==> src/rtl/bwd_seq_pkg.sv <==
// Shared definitions for the backward-layer sequencer: state encoding,
// default geometry and the counter-width helper.
package bwd_seq_pkg;

  typedef enum logic [2:0] {
    IDLE   = 3'd0,
    CLEAR  = 3'd1,
    ACCUM  = 3'd2,
    SETTLE = 3'd3,
    DRAIN  = 3'd4,
    FIN    = 3'd5
  } state_e;

  localparam int NUM_UNKNOWNS_DEF = 2;
  localparam int NUM_NONLIN_DEF   = 1;
  localparam int BIT_WIDTH_DEF    = 32;
  localparam int EXTRA_BITS_DEF   = 2;
  localparam int MAC_LAT_DEF      = 1;
  localparam int NUM_PASSES_DEF   = 16;

  localparam int N = NUM_UNKNOWNS_DEF + NUM_NONLIN_DEF;
  localparam int W = BIT_WIDTH_DEF + EXTRA_BITS_DEF;

  // Width of a counter holding 0..modulus-1; never narrower than one bit.
  function automatic int cnt_width(input int modulus);
    return (modulus > 1) ? $clog2(modulus) : 1;
  endfunction

  localparam int BEAT_W = cnt_width(N);
  localparam int PASS_W = cnt_width(NUM_PASSES_DEF + 1);

endpackage

==> src/rtl/bwd_beat_counter.sv <==
// Modulo-MODULUS up-counter with enable, synchronous clear and a
// terminal-count flag; used for beat/shift indexing and the settle delay.
module bwd_beat_counter #(
  parameter int MODULUS = 3,
  parameter int WIDTH   = 2
) (
  input  logic             clk,
  input  logic             rst_n,
  input  logic             clr,
  input  logic             en,
  output logic [WIDTH-1:0] count,
  output logic             tc
);

  assign tc = (count == WIDTH'(MODULUS - 1));

  // NOTE: sequential state uses non-blocking assignments so every flop
  // samples pre-edge values regardless of block evaluation order.
  always_ff @(posedge clk or negedge rst_n) begin
    if (!rst_n) begin
      count <= '0;
    end else if (clr) begin
      count <= '0;
    end else if (en) begin
      count <= tc ? '0 : count + 1'b1;
    end
  end

endmodule

==> src/rtl/bwd_layer_sequencer.sv <==
// Sequences one backward linear layer: handshaked scaler intake with
// per-beat accumulate enables, MAC settle delay, and back-pressured drain.
module bwd_layer_sequencer
  import bwd_seq_pkg::*;
#(
  parameter int NUM_UNKNOWNS = NUM_UNKNOWNS_DEF,
  parameter int NUM_NONLIN   = NUM_NONLIN_DEF,
  parameter int BIT_WIDTH    = BIT_WIDTH_DEF,
  parameter int EXTRA_BITS   = EXTRA_BITS_DEF,
  parameter int MAC_LAT      = MAC_LAT_DEF,
  parameter int NUM_PASSES   = NUM_PASSES_DEF,
  localparam int NB = NUM_UNKNOWNS + NUM_NONLIN,
  localparam int DW = BIT_WIDTH + EXTRA_BITS,
  localparam int BW = cnt_width(NB),
  localparam int PW = cnt_width(NUM_PASSES + 1)
) (
  input  logic          CLK,
  input  logic          RESET,
  input  logic          START,
  input  logic [DW-1:0] IN_DATA,
  input  logic          IN_VALID,
  output logic          IN_READY,
  output logic [DW-1:0] SCALER_OUT,
  output logic          LAYER_CLR,
  output logic          LAYER_ACC_EN,
  output logic          SHIFT_VALID,
  input  logic          OUT_READY,
  output logic [BW-1:0] BEAT_IDX,
  output logic [PW-1:0] PASS_CNT,
  output logic          BUSY,
  output logic          DONE
);

  localparam int SW = cnt_width(MAC_LAT);

  state_e          state_q, state_d;
  logic            in_xfer, out_xfer;
  logic            acc_en_q;
  logic [DW-1:0]   scaler_q;
  logic [PW-1:0]   pass_q;
  logic            beat_tc;
  logic            settle_en, settle_tc;
  logic [SW-1:0]   unused_settle_cnt;

  assign in_xfer  = IN_VALID  && (state_q == ACCUM);
  assign out_xfer = OUT_READY && (state_q == DRAIN);

  // Shared index: counts accepted scalers in ACCUM, shifted words in DRAIN.
  bwd_beat_counter #(.MODULUS(NB), .WIDTH(BW)) u_beat (
    .clk   (CLK),
    .rst_n (RESET),
    .clr   (state_q == CLEAR),
    .en    (in_xfer || out_xfer),
    .count (BEAT_IDX),
    .tc    (beat_tc)
  );

  // The first SETTLE cycle carries the final ACC_EN pulse; the MAC latency
  // is counted from the cycle after it.
  assign settle_en = (state_q == SETTLE) && !acc_en_q;

  bwd_beat_counter #(.MODULUS(MAC_LAT), .WIDTH(SW)) u_settle (
    .clk   (CLK),
    .rst_n (RESET),
    .clr   (state_q != SETTLE),
    .en    (settle_en),
    .count (unused_settle_cnt),
    .tc    (settle_tc)
  );

  always_ff @(posedge CLK or negedge RESET) begin
    if (!RESET) begin
      state_q <= IDLE;
    end else begin
      state_q <= state_d;
    end
  end

  // NOTE: every output of this block gets a default first, so no path
  // leaves a signal unassigned and no latch is inferred.
  always_comb begin
    state_d     = state_q;
    IN_READY    = 1'b0;
    LAYER_CLR   = 1'b0;
    SHIFT_VALID = 1'b0;
    BUSY        = 1'b1;
    DONE        = 1'b0;
    case (state_q)
      IDLE: begin
        LAYER_CLR = 1'b1;
        BUSY      = 1'b0;
        if (START) state_d = CLEAR;
      end
      CLEAR: begin
        LAYER_CLR = 1'b1;
        state_d   = ACCUM;
      end
      ACCUM: begin
        IN_READY = 1'b1;
        if (in_xfer && beat_tc) state_d = SETTLE;
      end
      SETTLE: begin
        if (settle_en && settle_tc) state_d = DRAIN;
      end
      DRAIN: begin
        SHIFT_VALID = 1'b1;
        if (out_xfer && beat_tc) begin
          state_d = (pass_q == PW'(NUM_PASSES - 1)) ? FIN : CLEAR;
        end
      end
      FIN: begin
        DONE    = 1'b1;
        state_d = IDLE;
      end
      default: state_d = IDLE;
    endcase
  end

  always_ff @(posedge CLK or negedge RESET) begin
    if (!RESET) begin
      acc_en_q <= 1'b0;
      scaler_q <= '0;
      pass_q   <= '0;
    end else begin
      acc_en_q <= in_xfer;
      if (in_xfer) scaler_q <= IN_DATA;
      if (state_q == IDLE && START) begin
        pass_q <= '0;
      end else if (out_xfer && beat_tc) begin
        pass_q <= pass_q + 1'b1;
      end
    end
  end

  assign LAYER_ACC_EN = acc_en_q;
  assign SCALER_OUT   = scaler_q;
  assign PASS_CNT     = pass_q;

endmodule

==> config.mk <==
export PLATFORM = ihp-sg13g2
export DESIGN_NAME = bwd_layer_sequencer
export DESIGN_NICKNAME = d
export VERILOG_FILES = /design/src/rtl/bwd_seq_pkg.sv /design/src/rtl/bwd_beat_counter.sv /design/src/rtl/bwd_layer_sequencer.sv
export SDC_FILE = /design/constraint.sdc
export NUM_CORES = 1
export LEC_CHECK = 0
export BUFFER_PORTS_ARGS = -buffer_cell sg13g2_buf_2
export CORE_ASPECT_RATIO = 0.5
export CORE_MARGIN = 20
export CORE_UTILIZATION = 38
export DETAILED_ROUTE_END_ITERATION = 16
export MAX_ROUTING_LAYER = Metal4
export PLACE_DENSITY = 0.75
export SETUP_SLACK_MARGIN = 0.02
export SLEW_MARGIN = 15
export SYNTH_ARGS = -nofsm -noshare
export SYNTH_HDL_FRONTEND = slang
export SYNTH_SLANG_ARGS = --single-unit
export TNS_END_PERCENT = 1
==> constraint.sdc <==
create_clock -name CLK -period 2.7 [get_ports CLK]
set_input_delay 0.27 -clock CLK [delete_from_list [all_inputs] [get_ports CLK]]
set_output_delay 0.27 -clock CLK [all_outputs]
set_load 0.005 [all_outputs]
==> results by group, run 1 <==
Routing
  • DR WL/cell: 29.7 um
  • Drt first pass iters: 4
  • Vias: 1334
  • Iter 0 DRT Violations: 28
  • Routed WL: between 7000 and 8000 um
  • Vias/cell: about 5.4
  • Post-route ant nets: 0
  • DRC errors left: 0

STA
  • Worst Skew: 0.00476 ns
  • Final TNS setup: 0 ns
  • Max Fclk: 741 MHz
  • Final setup violation count: 0
  • Worst hold margin: between 0.2 and 0.25 ns
  • Unrepaired setup endpoints after global routing: no
  • Final setup margin: 1.35 ns
  • Slew Viols, Final: 0
  • Final hold violation count: 0
  • Tightest Pin Transition: a little over 0.4 ns
  • Max-fanout violation count: 0
  • Fin crit share: 0.500
  • Tmin final: 1.35 ns
  • Slew margin rel.: 0.838

Finish
  • Finished Layout Cells: between 200 and 250
  • Net count, final: around 280
  • Final Cell Area: between 4000 and 5000 um^2
  • Fillers: 502
  • Area Growth Syn to Fin: 21.1%
  • Share of layout cells above drive strength 1: 0.415
  • Final core occ: 0.498
  • ANT cells: 0

Power and ir drop
  • P_sw: between 500 and 600 uW
  • Comb pwr share: 0.297
  • Cell Int Power: approximately 1.9 mW
  • Sequential fraction of design power: 0.591
  • Maximum VDD drop: slightly below 0.008 V
  • Net Sw Frac: 0.221
  • Power consumption: 2.40 mW
  • PD cells: about 540 nW/um^2
  • Clk pwr share: 0.112
  • Leak: 305 nW

Critical path
  • WP depth: 6
  • Crit path launch type: flop
  • Crit path kind: reg -> reg
  • Crit path DAT: about 1.5 ns
  • Largest stage delay on the critical path: 0.25 ns
  • Critical path endpoint category: flop
  • CP startpoint: state_q[2]
  • Critical path buffers and inverters: 2
  • Critical path data required time: between 2 and 3 ns
  • Critical path's most frequent cell: buf_1
  • R2R Path Start: state_q[2]
  • Critical-path cell list: nand2b_2, nor2_2, and2_2, buf_1, buf_1, mux2_1
  • CP max stage cell: buf_1
  • Worst reg2reg path depth: 6
  • Crit path max fanout: 8
  • Top cell family by delay on the critical path: buffers and inverters

GRT
  • Vias in the first global route: around 1500
  • Initial antenna violation count: 0
  • Grt ovf: 0
  • Largest net degree at the start of global routing: 9
  • Total GRT Usage: 0.0709
  • First-pass GRT wire length: ~11000 um

Die
  • Die area: between 15000 and 20000 um^2
  • Vert. Die Dim: between 100 and 150 um
  • I/O pin cnt: 86
  • Tap cell count: 0
  • FP Rows: 17
  • Core footprint: a little under 9000 um^2
  • Initial Util: 0.411
  • Die width: 178 um

Clock tree
  • CTS Buffer Depth: 2
  • Num CTS Buffers: 9
  • Max H-tree Level: 3
  • Post-CTS sizing: 0
  • CTS sink cnt: 45
  • Setup Fix Bufs, Post-CTS: 0
  • Root buffer cell: buf_4
  • CTS clk-pin slew, worst paths: about 0.050 ns
  • CTS tree: done
  • Worst skew pair latency: about 0.23 ns
  • Hold Buf Count CTS: 0

Placed design
  • Port bufs: 85
  • Placed instance area: ~4300 um^2
  • GP Congestion: about 0.64
  • Placed cells: about 230
  • Pre-CTS worst setup slack: 1.36 ns
  • HPWL after DPL: 6020 um

Logic synthesis
  • Syn Inst Count: about 140
  • Synthesized Nets: ~180
  • Post-synthesis sequential area ratio: 0.606
  • Top FF cell, synth: dfrbpq_1
  • Yosys top cell by area: dfrbpq_1
  • Syn avg cell area: between 20 and 30 um^2
  • Synth unique cells: 27
  • Ranking of synthesized cells by area: dfrbpq_1 61%, mux2_1 15%, buf_16 5.0%
  • Yosys Warn Count: 1
  • Top cell type's share of synthesized area: 0.606
  • Most numerous cell in the Yosys netlist: dfrbpq_1
  • FF+latch count, synth: 45
  • Mapped Area: approximately 3600 um^2
  • Post-synth top cells: 45 x dfrbpq_1, 30 x mux2_1, 11 x nor2_1

Min path
  • HP Class: in -> reg
  • Hold path startpoint: IN_DATA[30]
  • Hold Path Depth: 2

Flow run
  • Max capacitance violation total: 0

Status
  • Status: completed
## layer usage
metal	vias up	GRT usage	wire, um
Metal2	588	0.151	4820
Metal3	9	0.0638	2440
Metal1	737	-	-
Metal4	0	0	49
Metal5	-	-	0
## worst reg2reg max path: cells and delay by family (launching register included)
| family | cells | stage delay [ns] |
|---|---|---|
| buffers and inverters | 2 | 0.46 |
| flip-flops | 1 | 0.18 |
| multiplexers | 1 | 0.21 |
| AND/OR/NAND/NOR | 3 | 0.38 |
## flip-flops by register name, indices dropped and copies added, names as in the netlist
name / count
LAYER_ACC_EN: 1
SCALER_OUT: 34
u_beat.count: 2
PASS_CNT: 5
state_q: 3
## cell families after synthesis
logic type / Yosys count / share of synthesized area
simple gates: 40 / 0.104
buf+inv: 11 / 0.0753
flops: 45 / 0.606
mux: 35 / 0.177
xor+xnor: 5 / 0.0200
compound gates: 6 / 0.0179
## placed cells by master (no fill, tap or decap), types with 5 or more instances in the layout
master and n:
nor4_1 5, nor2_1 11, mux2_2 5, dfrbpq_1 45, buf_2 85, mux2_1 30, buf_4 9, buf_1 14
inv_1 7, xnor2_1 5
## final cells by class
cell class,count,area [um^2],area share
Clock buffer,9,131,0.0297
Clock inverter,3,16.3,0.00371
Inverter,4,21.8,0.00494
Multi-Input combinational cell,86,1160,0.263
Sequential cell,45,2200,0.500
Timing Repair Buffer,99,873,0.198
## power groups by stage
stage	Clock [mW]	Sequential, mW	Combinational [mW]
2_1_floorplan	0	1.41	0.490
3_3_place_gp	0	1.42	0.702
3_5_place_dp	0	1.43	0.727
4_1_cts	0.279	1.42	0.727
5_1_grt	0.299	1.44	0.774
6_report	0.269	1.42	0.712
## final timing paths
| path | to | slack [ns] |
|---|---|---|
| setup reg to reg | SCALER_OUT[1] | 1.35 |
| max in group asynchronous | SCALER_OUT[23] | 1.76 |
| hold reg to reg | SCALER_OUT[3] | 0.32 |
| setup / recovery | SCALER_OUT[1] | 1.35 |
| min in group asynchronous | SCALER_OUT[24] | 0.28 |
| hold / removal | SCALER_OUT[30] | 0.23 |
No activity file was read; power rests on OpenSTA's default activity.
==> run 2, diff against run 1 <==
PLACE_DENSITY = 0.77   (was 0.75)
clock period = 1.2 ns   (was 2.7 ns; I/O delays follow)
==> run 2 against run 1 <==
Against the previous run:
- power increased by 130%
- critical path depth decreased by 1
- sequential cell count unchanged
- utilization increased by 0.49 points
- via count increased by 4.4%
- first-iteration DRC count increased by 64%
- non-clock buffer count increased by 5
- register-to-register slack got worse by 1.2 ns
- sequential power increased by 120%
- die area unchanged
- largest cell class unchanged
- setup slack got worse by 1.2 ns
==> results by group, run 2 (synthesis gave the netlist of run 1 again) <==
Power and ir drop
  • Maximum VDD drop: 0.0116 V (+47%)
  • PD cells: 1220 nW/um^2 (+120%)
  • Leak: 305 nW (+0.16%)
  • Power consumption: 5.41 mW (+130%)

Routing
  • Routed WL: 7290 um (-0.15%)
  • Vias: 1393 (+4.4%)
  • Metal2 WL: 4630 um (-4.0%)
  • Iter 0 DRT Violations: 46 (+64%)
  • Vias/cell: 5.55 (+2.3%)
  • WL Metal4: 96 um (+96%)
  • Metal3 WL: 2570 um (+5.4%)
  • DR WL/cell: 29.1 um (-2.1%)
  • DRC errors left: 0 (unchanged)
  • Drt first pass iters: 4 (unchanged)
  • Post-route ant nets: 0 (unchanged)

Clock tree
  • Post-CTS sizing: 0 (unchanged)
  • CTS sink cnt: 45 (unchanged)
  • CTS Buffer Depth: 2 (unchanged)
  • Setup Fix Bufs, Post-CTS: 0 (unchanged)
  • CTS clk-pin slew, worst paths: 0.05 ns (about the same)
  • Num CTS Buffers: 9 (unchanged)
  • CTS tree: done
  • Max H-tree Level: 3 (unchanged)
  • Root buffer cell: buf_4
  • Hold Buf Count CTS: 0 (unchanged)
  • Worst skew pair latency: 0.22 ns (about the same)

Finish
  • ANT cells: 0 (unchanged)
  • Final core occ: 0.503 (+0.00492)
  • Max reg flops: 34 (unchanged)
  • Final Cell Area: 4450 um^2 (+0.99%)
  • Most common cell after layout, fill and taps aside: buf_2
  • Share of layout cells above drive strength 1: 0.422 (+0.00768)
  • Most frequent cells in the layout: 89 x buf_2, 45 x dfrbpq_1, 30 x mux2_1
  • Net count, final: 289 (+1.8%)
  • Area Growth Syn to Fin: 22.3%

Min path
  • Hold Path Depth: 2 (unchanged)
  • Hold path startpoint: IN_DATA[5]
  • Hold Path End: SCALER_OUT[5]
  • HP Class: in -> reg

Placed design
  • Placed instance area: 4300 um^2 (+0.98%)
  • GP Congestion: 0.633 (-0.35%)
  • HPWL after DPL: 6060 um (+0.60%)
  • Port bufs: 85 (unchanged)
  • Pre-CTS worst setup slack: 0.133 ns (-1.23 ns)

GRT
  • Grt ovf: 0 (unchanged)
  • Initial antenna violation count: 0 (unchanged)
  • First-pass GRT wire length: 10900 um (-0.47%)
  • Total GRT Usage: 0.0699 (-0.000983)
  • Largest net degree at the start of global routing: 9 (unchanged)
  • Vias in the first global route: 1469 (-3.2%)

STA
  • Unrepaired setup endpoints after global routing: no
  • Slew margin rel.: 0.897 (+0.0589)
  • Max Fclk: 924 MHz (+25%)
  • Max-fanout violation count: 0 (unchanged)
  • Final TNS setup: 0 ns (unchanged)
  • Tmin final: 1.08 ns (-0.268 ns)
  • Final hold violation count: 0 (unchanged)
  • Fin crit share: 0.902 (+0.402)
  • Final setup violation count: 0 (unchanged)
  • Final setup margin: 0.118 ns (-1.23 ns)
  • Tightest Pin Transition: 0.259 ns (-0.148 ns)
  • Worst Skew: 0.00425 ns (-0.000508 ns)
  • Slew Viols, Final: 0 (unchanged)

Flow run
  • Max capacitance violation total: 0 (unchanged)

Critical path
  • Crit path kind: reg -> reg
  • R2R Path End: SCALER_OUT[19]
  • CP max stage cell: dfrbpq_1
  • Critical path endpoint category: flop
  • Critical path data required time: 1.31 ns (-1.51 ns)
  • Worst reg2reg path depth: 5 (-1)
  • Largest stage delay on the critical path: 0.23 ns (-0.02 ns)
  • Crit path max fanout: 7 (-1)
  • Crit path DAT: 1.19 ns (-0.27 ns)
  • Crit path launch type: flop
  • Worst R2R Setup Slack: 0.12 ns (-1.23 ns)
  • Critical-path cell list: nand2b_2, nor2_2, and2_2, buf_1, mux2_2
  • R2R Path Start: state_q[1]

Die
  • Tap cell count: 0 (unchanged)
  • Core footprint: 8850 um^2 (unchanged)
  • Die area: 19500 um^2 (unchanged)
  • Initial Util: 0.411 (unchanged)
  • Die width: 178 um (unchanged)
  • Vert. Die Dim: 109 um (unchanged)
  • FP Rows: 17 (unchanged)
  • I/O pin cnt: 86 (unchanged)

Status
  • Status: completed
-- run 2: cell count changes in the layout (fill, tap and decap cells not counted), sizes merged --
cell  previous run  this run
buf            108       113
-- run 2: cell type report --
class | count | area, um^2
clock buffers | 9 | 131
clock inverters | 3 | 16.3
fillers | 495 | 4400
inverters | 4 | 21.8
multi-input cells | 86 | 1160
flip-flops and latches | 45 | 2200
repair buffers | 104 | 916
-- run 2: report_power, final --
| part | total, mW | internal (mW) | switching [mW] |
|---|---|---|---|
| combinational | 1.63 | 0.990 | 0.642 |
| sequential | 3.19 | 2.95 | 0.241 |
| clock | 0.592 | 0.283 | 0.309 |
-- run 2: worst max path at each step --
stage,startpoint,to,slack (ns),cells past startpoint
6_report,state_q[1],SCALER_OUT[19],0.12,5
5_1_grt,state_q[0],BUSY,0.03,4
4_1_cts,state_q[0],BUSY,0.07,4
3_5_place_dp,state_q[2],SCALER_OUT[19],0.13,5
2_1_floorplan,state_q[2],SCALER_OUT[0],0.25,6
3_3_place_gp,state_q[2],SCALER_OUT[20],0.18,5
-- run 2: metal layers --
| layer | global-route usage | share of wire |
|---|---|---|
| Metal2 | 0.143 | 0.63 |
| Metal3 | 0.0670 | 0.35 |
| Metal4 | 0 | 0.013 |
| Metal5 | - | 0 |
-- run 2: through the flow --
step / hold WS, ns / std cells
after floorplan: 0.217 / 142
after global placement: 0.309 / 239
after detailed placement: 0.309 / 239
after CTS: 0.0752 / 251
after global routing: 0.0571 / 251
final: 0.0840 / 251
-- run 2: critical path, delay by kind of cell, from the launching register on --
family | cells | cell delay (ns)
and+or+nand+nor | 3 | 0.31
DFF | 1 | 0.23
muxes | 1 | 0.22
buffers and inverters | 1 | 0.21
==> run 3, diff against run 2 <==
ABC_AREA = 1   (was not set)
PLACE_DENSITY = 0.78   (was 0.77)
==> run 3 against run 2 <==
Against the previous run:
- clock power up 0.7%
- maximum frequency up 0.48%
- largest power group unchanged
- clock skew up 0.0019 ns
- count of clock-buffer cells in the layout unchanged
- highest routed layer unchanged
==> results by group, run 3 <==
Critical path
  • Largest stage delay on the critical path: 0.24 ns (about the same)
  • Critical path buffers and inverters: 3 (+2)
  • Critical-path cell list: buf_1, inv_1, nor3_1, buf_2
  • Worst R2R Setup Slack: 0.15 ns (+0.03 ns)
  • CP startpoint: state_q[1]
  • CP max stage cell: dfrbpq_1
  • R2R Path Start: state_q[1]
  • Top cell family by delay on the critical path: buffers and inverters
  • Crit path launch type: flop
  • Crit path max fanout: 5 (-2)
  • Critical path endpoint category: output pin
  • Crit path kind: reg -> out
  • Crit path DAT: 0.96 ns (-0.23 ns)
  • Critical path data required time: 1.08 ns (-0.23 ns)

Logic synthesis
  • Syn avg cell area: 22.3 um^2 (-13%)
  • Post-synth top cells: 45 x dfrbpq_1, 34 x mux2_1, 21 x nand2_1
  • Ranking of synthesized cells by area: dfrbpq_1 63%, mux2_1 18%, nand2_1 4.4%
  • Synth unique cells: 21 (-22%)
  • Top cell type's share of synthesized area: 0.630 (+0.0242)
  • Synthesized Nets: 196 (+8.3%)
  • Mapped Area: 3500 um^2 (-3.8%)
  • Post-synthesis sequential area ratio: 0.630 (+0.0242)
  • Yosys Warn Count: 1 (unchanged)
  • Syn Inst Count: 157 (+11%)
  • Yosys top cell by area: dfrbpq_1
  • Top FF cell, synth: dfrbpq_1
  • FF+latch count, synth: 45 (unchanged)
  • Most numerous cell in the Yosys netlist: dfrbpq_1

Min path
  • Hold path startpoint: IN_DATA[32]
  • HP Class: in -> reg

GRT
  • Initial antenna violation count: 0 (unchanged)
  • Vias in the first global route: 1545 (+5.2%)
  • First-pass GRT wire length: 10900 um (+0.27%)
  • Grt ovf: 0 (unchanged)
  • Total GRT Usage: 0.0753 (+0.00539)
  • Largest net degree at the start of global routing: 9 (unchanged)

STA
  • Max-fanout violation count: 0 (unchanged)
  • Final hold violation count: 0 (unchanged)
  • Tightest Pin Transition: 0.218 ns (-0.0407 ns)
  • Worst Skew: 0.00619 ns (+0.00194 ns)
  • Final TNS setup: 0 ns (unchanged)
  • Slew Viols, Final: 0 (unchanged)
  • Tmin final: 1.08 ns (-0.00516 ns)
  • Slew margin rel.: 0.913 (+0.0162)
  • Max Fclk: 929 MHz (+0.48%)
  • Final setup margin: 0.123 ns (+0.00516 ns)
  • Unrepaired setup endpoints after global routing: no
  • Fin crit share: 0.897 (-0.00430)
  • Final setup violation count: 0 (unchanged)

Routing
  • Metal2 WL: 4900 um (+6.0%)
  • Post-route ant nets: 0 (unchanged)
  • Drt first pass iters: 4 (unchanged)
  • WL Metal4: 15 um (-84%)
  • Vias/cell: 5.37 (-3.2%)
  • Metal3 WL: 2490 um (-3.1%)
  • Vias: 1413 (+1.4%)
  • DR WL/cell: 28.2 um (-3.1%)
  • DRC errors left: 0 (unchanged)
  • Routed WL: 7410 um (+1.6%)
  • Iter 0 DRT Violations: 34 (-26%)

Clock tree
  • CTS sink cnt: 45 (unchanged)
  • Worst skew pair latency: 0.23 ns (about the same)
  • CTS tree: done
  • Post-CTS sizing: 0 (unchanged)
  • CTS clk-pin slew, worst paths: 0.05 ns (about the same)
  • Setup Fix Bufs, Post-CTS: 0 (unchanged)
  • Max H-tree Level: 3 (unchanged)
  • Root buffer cell: buf_4
  • Num CTS Buffers: 9 (unchanged)
  • CTS Buffer Depth: 2 (unchanged)
  • Hold Buf Count CTS: 0 (unchanged)

Die
  • Core footprint: 8700 um^2 (-1.7%)
  • I/O pin cnt: 86 (unchanged)
  • Die area: 18900 um^2 (-2.7%)
  • Tap cell count: 0 (unchanged)
  • Die width: 176 um (-1.5%)
  • FP Rows: 17 (unchanged)
  • Initial Util: 0.402 (-0.00878)
  • Vert. Die Dim: 108 um (-1.2%)

Placed design
  • HPWL after DPL: 6200 um (+2.3%)
  • GP Congestion: 0.636 (+0.36%)
  • Pre-CTS worst setup slack: 0.174 ns (+0.0409 ns)
  • Port bufs: 85 (unchanged)

Finish
  • Net count, final: 301 (+4.2%)
  • Share of layout cells above drive strength 1: 0.392 (-0.0307)
  • Most common cell after layout, fill and taps aside: buf_2
  • ANT cells: 0 (unchanged)
  • Max reg flops: 34 (unchanged)
  • Most frequent cells in the layout: 90 x buf_2, 45 x dfrbpq_1, 34 x mux2_1
  • Area Growth Syn to Fin: 27.4%
  • Fillers: 477 (-3.6%)

Status
  • Status: completed

Power and ir drop
  • Maximum VDD drop: 0.00690 V (-41%)
  • Leak: 296 nW (-3.0%)
  • PD cells: 1190 nW/um^2 (-2.3%)

Flow run
  • Max capacitance violation total: 0 (unchanged)
[run 3: cell count changes in the layout (fill, tap and decap cells not counted), sizes merged, moves of 3 or more]
cell and change:
nand2 +20, buf -5, nand3b -3, xnor2 -3, inv +5, nor4 -5
a21oi +5, nand3 +7
[run 3: cells by family (layout without fill, tap and decap cells)]
logic type             Yosys count  after routing  synth area share
flip-flops                      45             45             0.630
buffers and inverters           14            120            0.0358
multiplexers                    34             34             0.176
XOR/XNOR                         3              3            0.0124
AO/OA/AOI/OAI                    7              7            0.0182
AND/OR/NAND/NOR                 54             54             0.127
[run 3: per-stage QoR]
step	hold WS, ns	total power, mW	area, um^2	utilization	cells
after global routing	0.0525	5.58	4460	0.512	263
after CTS	0.0627	5.36	4460	0.512	263
final	0.0766	5.29	4460	0.512	263
after detailed placement	0.297	4.76	4310	0.495	251
after floorplan	0.217	3.99	3500	-	157
after global placement	0.285	4.69	4310	0.495	251
[run 3: layer usage]
layer   track usage  vias up  share of wire
Metal1            -      769              -
Metal5            -        -              0
Metal2        0.163      634           0.66
Metal4            0        0         0.0020
Metal3       0.0662       10           0.34
[run 3: path summary, 6_finish.rpt]
| path | endpoint | depth (start not counted) |
|---|---|---|
| min in group asynchronous | PASS_CNT[4] | 1 |
| worst max-delay path | IN_READY | 4 |
| worst min register to register | PASS_CNT[1] | 2 |
| worst min-delay path | SCALER_OUT[32] | 2 |
| worst max register to register | state_q[0] | 7 |
| max in group asynchronous | SCALER_OUT[15] | 3 |
[run 3: layout make-up]
type	instances	area, um^2	area share
Multi-Input combinational cell	98	1170	0.262
Timing Repair Buffer	99	882	0.198
Inverter	9	54.4	0.0122
Sequential cell	45	2200	0.495
Clock inverter	3	16.3	0.00366
Clock buffer	9	131	0.0293
[run 3: worst reg2reg max path: stages, from the launching register on]
cell and delay [ns]:
dfrbpq_1 0.24, buf_1 0.14, inv_1 0.05, nor3_1 0.17, nand2_1 0.11, nor2b_1 0.11
nand3_1 0.05, nand2_1 0.07
[run 3: report_power, final]
group | total, mW | switching (mW) | internal [mW]
combinational | 1.51 | 0.610 | 0.895
sequential | 3.19 | 0.257 | 2.94
clock | 0.596 | 0.313 | 0.283
